===== config.mk =====
export PLATFORM = ihp-sg13g2
export DESIGN_NAME = counter_slot_arbiter
export DESIGN_NICKNAME = d
export VERILOG_FILES = /design/src/rtl/counter_slot_arbiter.sv
export SDC_FILE = /design/constraint.sdc
export NUM_CORES = 1
export LEC_CHECK = 0
export ABC_CLOCK_PERIOD_IN_PS = 2300
export BUFFER_PORTS_ARGS = -buffer_cell sg13g2_buf_1
export CORE_MARGIN = 20
export CORE_UTILIZATION = 32
export DETAILED_ROUTE_END_ITERATION = 10
export GPL_TIMING_DRIVEN = 0
export PLACE_DENSITY = 0.64
export SLEW_MARGIN = 20
export SYNTH_ARGS = -nofsm -noshare
export SYNTH_HDL_FRONTEND = slang
export SYNTH_SLANG_ARGS = --single-unit

===== constraint.sdc =====
create_clock -name clk -period 2.3 [get_ports clk]
set_clock_uncertainty 0.05 [all_clocks]
set_input_delay 0.345 -clock clk [delete_from_list [all_inputs] [get_ports clk]]
set_output_delay 0.345 -clock clk [all_outputs]
set_load 0.03 [all_outputs]

===== src/rtl/counter_slot_arbiter.sv =====
// counter_slot_arbiter
//   Round-robin time-slot arbiter for a shared ripple up-counter. One requester
//   at a time owns the counter for (limit+1) counting cycles. The counter is
//   held in reset whenever no slot is running. done pulses at expiry.
//
// Ports
//   clk        in   clock, rising edge
//   reset      in   synchronous active-high reset
//   req        in   N_REQ level requests; dropping the owner's bit aborts its slot
//   limit      in   N_REQ packed terminal counts, requester i at [i*CNT_W +: CNT_W]
//   cnt_q      in   counter Q output
//   cnt_reset  out  counter reset, registered, high in every non-RUN cycle
//   grant      out  one-hot slot owner, zero when idle
//   done       out  one-cycle expiry pulse, coincident with the last grant cycle
//   busy       out  high in RUN and DONE
//
// state | meaning
// ------+----------------------------------------------------------
// IDLE  | counter held in reset, arbitrating among pending requests
// RUN   | counter released, comparing cnt_q against latched limit
// DONE  | one-cycle expiry, done high, counter back in reset
module counter_slot_arbiter #(
    parameter int N_REQ = 4,
    parameter int CNT_W = 8
) (
    input  logic                   clk,
    input  logic                   reset,
    input  logic [N_REQ-1:0]       req,
    input  logic [N_REQ*CNT_W-1:0] limit,
    input  logic [CNT_W-1:0]       cnt_q,
    output logic                   cnt_reset,
    output logic [N_REQ-1:0]       grant,
    output logic                   done,
    output logic                   busy
);

    localparam int IDX_W = (N_REQ > 1) ? $clog2(N_REQ) : 1;
    localparam logic [N_REQ-1:0] ONE_HOT_0 = {{(N_REQ-1){1'b0}}, 1'b1};

    typedef enum logic [1:0] {
        IDLE = 2'd0,
        RUN  = 2'd1,
        DONE = 2'd2
    } state_t;

    state_t             state_q;
    logic [CNT_W-1:0]   lim_q;
    logic [IDX_W-1:0]   owner_q;
    logic [IDX_W-1:0]   rr_q;

    logic [2*N_REQ-1:0] req_rot;
    logic               found;
    logic [IDX_W-1:0]   pos_idx;
    logic [IDX_W:0]     win_sum;
    logic [IDX_W-1:0]   win_idx;
    logic [IDX_W-1:0]   rr_next;
    logic [CNT_W-1:0]   win_lim;

    // Rotating a doubled copy of req right by rr puts the search start at bit 0,
    // so the first set bit is the round-robin winner offset from rr.
    always_comb begin
        req_rot = {req, req} >> rr_q;
        found   = 1'b0;
        pos_idx = '0;
        for (int k = 0; k < N_REQ; k++) begin
            if (!found && req_rot[k]) begin
                found   = 1'b1;
                pos_idx = IDX_W'(k);
            end
        end
        win_sum = {1'b0, rr_q} + {1'b0, pos_idx};
        if (win_sum >= (IDX_W+1)'(N_REQ)) begin
            win_sum = win_sum - (IDX_W+1)'(N_REQ);
        end
        win_idx = win_sum[IDX_W-1:0];
        rr_next = (win_idx == IDX_W'(N_REQ-1)) ? '0 : win_idx + IDX_W'(1);
        win_lim = limit[int'(win_idx)*CNT_W +: CNT_W];
    end

    always_ff @(posedge clk) begin
        if (reset) begin
            state_q   <= IDLE;
            grant     <= '0;
            done      <= 1'b0;
            busy      <= 1'b0;
            cnt_reset <= 1'b1;
            rr_q      <= '0;
            lim_q     <= '0;
            owner_q   <= '0;
        end else begin
            case (state_q)
                IDLE: begin
                    done      <= 1'b0;
                    cnt_reset <= 1'b1;
                    if (found) begin
                        state_q   <= RUN;
                        grant     <= ONE_HOT_0 << win_idx;
                        lim_q     <= win_lim;
                        owner_q   <= win_idx;
                        rr_q      <= rr_next;
                        cnt_reset <= 1'b0;
                        busy      <= 1'b1;
                    end
                end
                RUN: begin
                    // Abort wins over a same-cycle match: no done for a dropped slot.
                    if (!req[owner_q]) begin
                        state_q   <= IDLE;
                        grant     <= '0;
                        cnt_reset <= 1'b1;
                        busy      <= 1'b0;
                        done      <= 1'b0;
                    end else if (cnt_q == lim_q) begin
                        state_q   <= DONE;
                        done      <= 1'b1;
                        cnt_reset <= 1'b1;
                    end
                end
                DONE: begin
                    state_q   <= IDLE;
                    done      <= 1'b0;
                    grant     <= '0;
                    busy      <= 1'b0;
                    cnt_reset <= 1'b1;
                end
                default: begin
                    state_q   <= IDLE;
                    grant     <= '0;
                    done      <= 1'b0;
                    busy      <= 1'b0;
                    cnt_reset <= 1'b1;
                end
            endcase
        end
    end

endmodule


==> metrics.cfg, run 1 <==
[outcome]
status = finished clean

[setup_path]
path_common_cell = buf_1
crit_fanout = 8
cp_slowest_cell = buf_1
worstSetupEndpointType = flop
cp-start-kind = input pin
worstPathCellList = buf_1, buf_8, buf_1, inv_1, nor2_1, nand2_1, o21ai_1, buf_4, buf_1, a221oi_1, a221oi_1
startpoint = req[2]
required_ns = 2.30
crit_arrival_ns = 1.64
critPathMaxStageDelay_ns = 0.18
critPathKind = input pin to flop
rr_startpoint = rr_q[1]

[routing]
dr_wl_metal4_um = 309
post_drt_wl_per_cell_um = 24.8
via_per_inst = 5.82
routed_wl_um = 6680
routed-wl-metal3_um = 2530
num_vias = 1565
antenna_left = 0
wl_metal2_um = 3840
drt-initial-drc-count = 95
dr.pass1.iters = 4
drc = 0

[logic_synthesis]
syn_area_mm2 = 0.00266
yosys.area.top_type = dfrbpq_1
synthFlopType = dfrbpq_1
netlist_top_cells_area = dfrbpq_1 (39%), a221oi_1 (8.2%), a21oi_1 (5.8%), a22oi_1 (5.3%), buf_8 (4.4%)
synthTopCellsByCount = dfrbpq_1 (21), a21oi_1 (17), a221oi_1 (15), inv_1 (14)
synth_warnings = 1
synth_cell_types = 30
synth_area_per_cell_um2 = 15.0
synth-seq-cells = 21
netlist_instances = 177
yosysTopAreaCellShare = 0.386
yosysMostFrequentCell = dfrbpq_1
ys_seq_area_frac = 0.386

[place]
port_buffers = 52
dp.cells = 261
dp.final_hpwl_um = 5490
gp_congestion = 0.476

[sta]
rsz0062_at_grt = false
drv_fanout = 0
setup_viol = 0
slew_violations = 0
slew_headroom = 0.884
finalSetupTns_ns = 0
fmax_mhz = 609
min_period_ns = 1.64
worst_pin_slew_ns = 0.290
min_period_over_period = 0.714
hold_violations = 0

[floorplan]
core_mm2 = 0.00789
rows = 23
die_h_um = 131
tap_cells = 0
dieArea_mm2 = 0.0172
fp.dieW_um = 131
pin_count = 53
initial_core_util = 0.338

[grt]
grt-ovfl-total = 0
grt_pass1_vias = 1574
track_usage = 0.0533
grt_max_degree = 9
grt_pass1_wl_um = 10200
antenna_found_initial = 0

[clock_tree]
clockRootBuffer = buf_4
cts_hold_buffers = 0
cts_setup_buffers = 0
cts.sinks = 21
cts_inserted_buffers = 5
htree_levels = 2
cts_tree = built
clockBufferDepth = 2
clkSlewWorstSetupHoldPaths_ns = 0.05
post_cts_resize_count = 0
clkLatencyLatePin_ns = 0.19

[finish]
instances_no_fill = 269
multi_input_area_mm2 = 0.00132
antenna_cells = 0
postLayoutCoreUtil = 0.426
layout-drive-gt1-share = 0.0892
fillers = 533
seq_area_mm2 = 0.00103
syn2layout_area_growth_pct = 26.2
fin_nets = 314

[pwr]
p_sw_frac = 0.237
clkPwrFrac = 0.178
p_leak_nw = 288
ir_worst_vdd_mv = 4.70
pwr-share-comb = 0.237
switchingPower_uw = 225
p_seq_frac = 0.585
p_per_area_mw_per_mm2 = 282
cellInternalPower_uw = 724

[run]
cap_violations = 0

[worst_hold_path]
hp-start = done
min_path_type = flop to flop

final timing paths:
| kind | to | slack (ns) | cells past startpoint |
|---|---|---|---|
| worst max-delay path | lim_q[6] | 0.66 | 11 |
| worst max register to register | lim_q[6] | 0.69 | 9 |
| worst min-delay path | done | 0.24 | 2 |
| worst min register to register | done | 0.24 | 2 |
through the flow:
stage	worst slack, ns	power, mW	hold slack [ns]	cell area [µm²]
detailed placement	0.474	0.786	0.235	3270
global placement	0.799	0.772	0.232	3190
global route	0.527	0.993	0.260	3360
CTS	0.668	0.953	0.247	3360
finish	0.659	0.950	0.240	3360
floorplan	1.13	0.711	0.237	2810
area by class of cell:
type                       instances  area share
multi-input combinational        126       0.394
sequential                        21       0.306
timing repair buffer              64       0.138
buffer                            15      0.0675
tie                               21      0.0453
inverter                          14      0.0227
clock buffer                       5      0.0216
clock inverter                     3     0.00486
power groups by stage:
stage,registers [mW],clock network [mW],logic (mW)
5_1_grt,0.558,0.185,0.250
2_1_floorplan,0.566,0,0.145
6_report,0.556,0.169,0.225
3_3_place_gp,0.560,0,0.212
3_5_place_dp,0.562,0,0.224
4_1_cts,0.556,0.172,0.225
registers in the layout, summed over array words and instances, names as in the netlist:
register   count
busy           1
rr_q           2
lim_q          8
owner_q        2
grant          4
done           1
state_q        2
cnt_reset      1
critical path: cells and delay by family:
family,cells,cell delay (ns)
and+or+nand+nor,2,0.19
AOI/OAI and AO/OA,3,0.34
buffers and inverters,6,0.75
cell usage in the layout (no fill, tap or decap), drive strengths merged:
| cell type | instances |
|---|---|
| nand3 | 6 |
| a22oi | 13 |
| nand2 | 9 |
| xor2 | 8 |
| tiehi | 21 |
| a21o | 4 |
| or3 | 1 |
| nand4 | 2 |
| nor2 | 13 |
| and2 | 2 |
| nor4 | 3 |
| a21oi | 17 |
| inv | 17 |
| nor2b | 2 |
| buf | 84 |
| or2 | 4 |
| a221oi | 15 |
| mux2 | 1 |
| nand3b | 1 |
| nand2b | 6 |
| nor3 | 6 |
| o21ai | 13 |
| dfrbpq | 21 |
cell families (layout without fill, tap and decap cells):
logic type / after synthesis / count (layout) / share of synthesized area
compound gates: 62 / 62 / 0.256
mux: 1 / 1 / 0.00681
xor+xnor: 8 / 8 / 0.0436
buf+inv: 29 / 101 / 0.114
flops: 21 / 21 / 0.386
other cells: 1 / 21 / 0.00273
simple gates: 55 / 55 / 0.191
per-layer routing:
layer   up-vias  GRT usage  share of wire
Metal4        0    0.00163          0.046
Metal2      699      0.148           0.58
Metal3       49     0.0739           0.38
Metal1      817          -              -
Metal5        -          0              0
(Power assumes the default switching activity.)
==> run 2, diff against run 1 <==
--- a/config.mk
+++ b/config.mk
@@ -5,7 +5,7 @@
 export SDC_FILE = /design/constraint.sdc
 export NUM_CORES = 1
 export LEC_CHECK = 0
-export ABC_CLOCK_PERIOD_IN_PS = 2300
+export ABC_CLOCK_PERIOD_IN_PS = 1600
 export BUFFER_PORTS_ARGS = -buffer_cell sg13g2_buf_1
 export CORE_MARGIN = 20
 export CORE_UTILIZATION = 32
==> constraint.sdc (replaced) <==
create_clock -name clk -period 1.6 [get_ports clk]
set_clock_uncertainty 0.05 [all_clocks]
set_input_delay 0.24 -clock clk [delete_from_list [all_inputs] [get_ports clk]]
set_output_delay 0.24 -clock clk [all_outputs]
set_load 0.03 [all_outputs]
==> metrics.cfg, run 2 (same netlist as run 1, synthesis figures left out) <==
[setup_path]
cp_slowest_cell = buf_1  ; unchanged
worstPathCellList = buf_1, buf_8, buf_1, inv_1, nor2_1, nand2_1, o21ai_1, buf_4, buf_2, a221oi_1, a221oi_1  ; was buf_1, buf_8, buf_1, inv_1, nor2_1, nand2_1, o21ai_1, buf_4, buf_1, a221oi_1, a221oi_1
worstSetupEndpointType = flop  ; unchanged
crit_arrival_ns = 1.46  ; was 1.64 ns
cp-start-kind = input pin  ; unchanged
startpoint = req[2]  ; unchanged
rr_startpoint = rr_q[1]  ; unchanged
required_ns = 1.59  ; was 2.30 ns
cp_top_family = buffers and inverters  ; unchanged
worst-path-buf-inv = 6  ; unchanged
crit_fanout = 8  ; unchanged
critPathKind = input pin to flop  ; unchanged
critPathMaxStageDelay_ns = 0.16  ; was 0.18 ns

[floorplan]
die_h_um = 131  ; unchanged
fp.dieW_um = 131  ; unchanged
core_mm2 = 0.00789  ; unchanged
dieArea_mm2 = 0.0172  ; unchanged
tap_cells = 0  ; unchanged
rows = 23  ; unchanged
pin_count = 53  ; unchanged
initial_core_util = 0.338  ; unchanged

[routing]
post_drt_wl_per_cell_um = 24.7  ; was 24.8 µm
drc = 0  ; unchanged
routed_wl_um = 6660  ; was 6680 µm
dr_wl_metal4_um = 326  ; was 309 µm
antenna_left = 0  ; unchanged
num_vias = 1571  ; was 1565
drt-initial-drc-count = 93  ; was 95
highest_layer = Metal4  ; unchanged
routed-wl-metal3_um = 2520  ; was 2530 µm
wl_metal2_um = 3810  ; was 3840 µm
dr.pass1.iters = 4  ; unchanged
via_per_inst = 5.84  ; was 5.82

[grt]
grt-ovfl-total = 0  ; unchanged
antenna_found_initial = 0  ; unchanged
track_usage = 0.0533  ; unchanged
grt_max_degree = 9  ; unchanged
grt_pass1_vias = 1574  ; unchanged
grt_pass1_wl_um = 10200  ; unchanged

[clock_tree]
cts_setup_buffers = 0  ; unchanged
htree_levels = 2  ; unchanged
cts_tree = built  ; unchanged
clkLatencyLatePin_ns = 0.19  ; about the same
clockRootBuffer = buf_4  ; unchanged
clockBufferDepth = 2  ; unchanged
clkSlewWorstSetupHoldPaths_ns = 0.05  ; about the same
cts_inserted_buffers = 5  ; unchanged
cts.sinks = 21  ; unchanged
cts_hold_buffers = 0  ; unchanged

[finish]
layout-drive-gt1-share = 0.104  ; was 0.0892
layout_commonest_cell = buf_1  ; unchanged
fin_nets = 314  ; unchanged
largest_reg_flops = 8  ; unchanged
reg_top3 = lim_q (8), grant (4)  ; unchanged
syn2layout_area_growth_pct = 26.5  ; was 26.2%
instances_no_fill = 269  ; unchanged
antenna_cells = 0  ; unchanged
finalInstanceArea_mm2 = 0.00337  ; was 0.00336 mm²
regMostFlops = lim_q  ; unchanged
final_cell_mix = buf_1 (62), dfrbpq_1 (21), tiehi (21)  ; was buf_1 (66), dfrbpq_1 (21), tiehi (21)
fillers = 533  ; unchanged

[pwr]
switchingPower_uw = 322  ; was 225 µW
p_per_area_mw_per_mm2 = 406  ; was 282 mW/mm²
ir_worst_vdd_mv = 8.40  ; was 4.70 mV
power_mw = 1.37  ; was 950 µW
p_sw_frac = 0.236  ; was 0.237
clkPwrFrac = 0.176  ; was 0.178
p_seq_frac = 0.585  ; about the same
p_leak_nw = 288  ; about the same
cellInternalPower_mw = 1.04  ; was 724 µW
pwr-share-comb = 0.239  ; was 0.237

[worst_hold_path]
min_path_type = input pin to flop  ; was flop to flop
hp-start = reset  ; was done

[sta]
hold_violations = 0  ; unchanged
rsz0062_at_grt = false  ; unchanged
hold_ws_ns = 0.215  ; was 0.240 ns
fmax_mhz = 680
slew_violations = 0  ; unchanged
drv_fanout = 0  ; unchanged
min_period_over_period = 0.919
min_period_ns = 1.47
slew_headroom = 0.885  ; was 0.884
worst_pin_slew_ns = 0.288  ; was 0.290 ns
setup_viol = 0  ; unchanged

[run]
cap_violations = 0  ; unchanged

[place]
gp_congestion = 0.476  ; unchanged
dp.cells = 261  ; unchanged
dp.final_hpwl_um = 5490  ; unchanged
port_buffers = 52  ; unchanged
dpl_cell_area_mm2 = 0.00327  ; unchanged

[outcome]
status = finished clean  ; unchanged

[run 2: area by class of cell]
type	instances	area, µm²	area share
multi-input combinational	126	1320	0.393
sequential	21	1030	0.305
timing repair buffer	64	472	0.140
buffer	15	227	0.0673
tie	21	152	0.0452
inverter	14	76.2	0.0226
clock buffer	5	72.6	0.0215
clock inverter	3	16.3	0.00485
[run 2: worst reg2reg max path: stages (launching register included)]
cell      delay [ns]
dfrbpq_1        0.25
buf_8           0.11
buf_2           0.11
nand2_1         0.08
o21ai_1         0.10
a21o_1          0.13
buf_2           0.08
buf_2           0.13
a22oi_1         0.11
a221oi_1        0.16
[run 2: worst paths after layout]
kind / slack [ns] / end / depth (start not counted)
hold reg to reg: 0.24 / done / 2
setup reg to reg: 0.14 / lim_q[6] / 9
hold / removal: 0.21 / done / 3
setup / recovery: 0.13 / lim_q[6] / 11
[run 2: what timing repair did]
item                                    4_1_cts  5_1_grt
endpoints found under the setup margin        0        7
gates resized for setup                       0        4
endpoints found under the hold margin         0        0
[run 2: metal layers]
metal | vias to the layer above | GRT usage
Metal4 | 0 | 0.00163
Metal2 | 701 | 0.148
Metal3 | 53 | 0.0739
Metal5 | - | 0
Metal1 | 817 | -
[run 2: stage by stage]
stage	worst slack, ns	TNS (ns)	util
2_1_floorplan	0.536	0	-
3_3_place_gp	0.204	0	0.404
3_5_place_dp	-0.121	-0.607	0.415
4_1_cts	0.00589	0	0.426
5_1_grt	0.0259	0	0.427
6_report	0.130	0	0.427
[run 2: power by group through the flow]
stage	combinational [mW]	clock (mW)	sequential (mW)
2_1_floorplan	0.209	0	0.814
3_5_place_dp	0.322	0	0.807
4_1_cts	0.324	0.247	0.799
6_report	0.327	0.241	0.799
3_3_place_gp	0.305	0	0.805
5_1_grt	0.362	0.267	0.802
==> run 3, diff against run 2 <==
--- a/config.mk
+++ b/config.mk
@@ -8,10 +8,10 @@
 export ABC_CLOCK_PERIOD_IN_PS = 1600
 export BUFFER_PORTS_ARGS = -buffer_cell sg13g2_buf_1
 export CORE_MARGIN = 20
-export CORE_UTILIZATION = 32
+export CORE_UTILIZATION = 49
 export DETAILED_ROUTE_END_ITERATION = 10
 export GPL_TIMING_DRIVEN = 0
-export PLACE_DENSITY = 0.64
+export PLACE_DENSITY = 0.87
 export SLEW_MARGIN = 20
 export SYNTH_ARGS = -nofsm -noshare
 export SYNTH_HDL_FRONTEND = slang
==> metrics.cfg, run 3 (same netlist as run 1, synthesis figures left out) <==
[setup_path]
critPathMaxStageDelay_ns = 0.25  ; was 0.16 ns
crit_end = lim_q[2]  ; was lim_q[6]
rr_startpoint = rr_q[1]  ; unchanged
reg2reg_depth = 9  ; unchanged
required_ns = 1.59  ; about the same
cp_slowest_cell = dfrbpq_1  ; was buf_1
cp-start-kind = flop  ; was input pin
critPathKind = flop to flop  ; was input pin to flop
worstSetupEndpointType = flop  ; unchanged
startpoint = rr_q[1]  ; was req[2]
crit_fanout = 8  ; unchanged
worstPathCellList = buf_8, buf_2, nand2_1, o21ai_1, a21o_1, buf_2, buf_2, a22oi_1, a221oi_1  ; was buf_1, buf_8, buf_1, inv_1, nor2_1, nand2_1, o21ai_1, buf_4, buf_2, a221oi_1, a221oi_1
path_common_cell = buf_2
r2r-end = lim_q[2]  ; was lim_q[6]
crit_arrival_ns = 1.44  ; was 1.46 ns
r2r_slack_ns = 0.15  ; was 0.14 ns

[place]
dpl_worst_slack_ns = -0.131  ; was -0.121 ns
gp_congestion = 0.500  ; was 0.476
dp.cells = 261  ; unchanged
dpl_cell_area_mm2 = 0.00327  ; unchanged
port_buffers = 52  ; unchanged
dp.final_hpwl_um = 5270  ; was 5490 µm

[finish]
largest_reg_flops = 8  ; unchanged
finalInstanceArea_mm2 = 0.00337  ; unchanged
syn2layout_area_growth_pct = 26.5  ; unchanged
fin_nets = 314  ; unchanged
antenna_cells = 0  ; unchanged
regMostFlops = lim_q  ; unchanged
fillers = 269  ; was 533
layout_commonest_cell = buf_1  ; unchanged
instances_no_fill = 269  ; unchanged
layout-drive-gt1-share = 0.104  ; unchanged
final_cell_mix = buf_1 (62), dfrbpq_1 (21), tiehi (21)  ; unchanged
reg_top3 = lim_q (8), grant (4)  ; unchanged

[floorplan]
die_h_um = 114  ; was 131 µm
initial_core_util = 0.533  ; was 0.338
tap_cells = 0  ; unchanged
rows = 18  ; was 23
core_mm2 = 0.00500  ; was 0.00789 mm²
fp.dieW_um = 114  ; was 131 µm
pin_count = 53  ; unchanged
dieArea_mm2 = 0.0129  ; was 0.0172 mm²

[clock_tree]
cts.sinks = 21  ; unchanged
cts_setup_buffers = 0  ; unchanged
post_cts_resize_count = 0  ; unchanged
clockBufferDepth = 2  ; unchanged
cts_inserted_buffers = 5  ; unchanged
clkLatencyLatePin_ns = 0.19  ; about the same
htree_levels = 2  ; unchanged
cts_tree = built  ; unchanged
clkSlewWorstSetupHoldPaths_ns = 0.05  ; about the same
cts_hold_buffers = 0  ; unchanged
clockRootBuffer = buf_4  ; unchanged

[sta]
worst_pin_slew_ns = 0.300  ; was 0.288 ns
finalSetupTns_ns = 0  ; unchanged
setup_viol = 0  ; unchanged
hold_violations = 0  ; unchanged
fmax_mhz = 687  ; was 680 MHz
slew_headroom = 0.881  ; was 0.885
drv_fanout = 0  ; unchanged
min_period_over_period = 0.909  ; was 0.919
rsz0062_at_grt = false  ; unchanged
slew_violations = 0  ; unchanged
min_period_ns = 1.45  ; was 1.47 ns
setup_slack_ns = 0.145  ; was 0.130 ns

[routing]
routed_wl_um = 6480  ; was 6660 µm
antenna_left = 0  ; unchanged
drt-initial-drc-count = 130  ; was 93
dr.pass1.iters = 4  ; unchanged
drc = 0  ; unchanged
via_per_inst = 5.69  ; was 5.84
post_drt_wl_per_cell_um = 24.1  ; was 24.7 µm
num_vias = 1530  ; was 1571

[run]
cap_violations = 0  ; unchanged

[worst_hold_path]
min_path_type = input pin to flop  ; unchanged

[pwr]
power_mw = 1.37  ; about the same
ir_worst_vdd_mv = 4.25  ; was 8.40 mV
p_per_area_mw_per_mm2 = 407  ; was 406 mW/mm²
p_leak_nw = 117  ; was 288 nW

[grt]
grt_max_degree = 9  ; unchanged
grt-ovfl-total = 0  ; unchanged
grt_pass1_wl_um = 9950  ; was 10200 µm
track_usage = 0.0714  ; was 0.0533
antenna_found_initial = 0  ; unchanged
grt_pass1_vias = 1552  ; was 1574

[outcome]
status = finished clean  ; unchanged

-- run 3: power by group --
| group | total [mW] | internal [mW] | switching, mW |
|---|---|---|---|
| sequential | 0.799 | 0.775 | 0.0238 |
| combinational | 0.324 | 0.147 | 0.177 |
| clock | 0.248 | 0.121 | 0.127 |
| total | 1.37 | 1.04 | 0.328 |
-- run 3: area by class of cell --
| cell class | instances | area (µm²) | area share |
|---|---|---|---|
| clock buffers | 5 | 72.6 | 0.0215 |
| repair buffers | 64 | 472 | 0.140 |
| clock inverters | 3 | 16.3 | 0.00485 |
| flip-flops and latches | 21 | 1030 | 0.305 |
| plain buffers | 15 | 227 | 0.0673 |
| tie cells | 21 | 152 | 0.0452 |
| multi-input cells | 126 | 1320 | 0.393 |
| inverters | 14 | 76.2 | 0.0226 |
-- run 3: critical path: cells and delay by family, from the launching register on --
family                 cells  cell delay, ns
AO/OA/AOI/OAI              4            0.47
buffers and inverters      4            0.43
flip-flops                 1            0.25
AND/OR/NAND/NOR            1            0.09
-- run 3: worst min path at each step --
stage | from | endpoint | cells past startpoint
detailed placement | done | done | 2
global route | reset | state_q[1] | 3
finish | reset | state_q[1] | 3
floorplan | owner_q[0] | owner_q[0] | 2
CTS | reset | state_q[1] | 3
global placement | done | done | 2
-- run 3: routing by layer --
layer,part of all wire,wire [µm],vias to the layer above,GRT usage
Metal1,-,-,814,-
Metal2,0.58,3760,675,0.202
Metal3,0.38,2470,41,0.0975
Metal4,0.038,249,0,0
Metal5,0,0,-,0
-- run 3: metrics by stage --
stage | util | hold slack [ns]
after floorplan | - | 0.237
after global placement | 0.638 | 0.226
after detailed placement | 0.655 | 0.227
after CTS | 0.673 | 0.194
after global routing | 0.674 | 0.200
final | 0.674 | 0.201
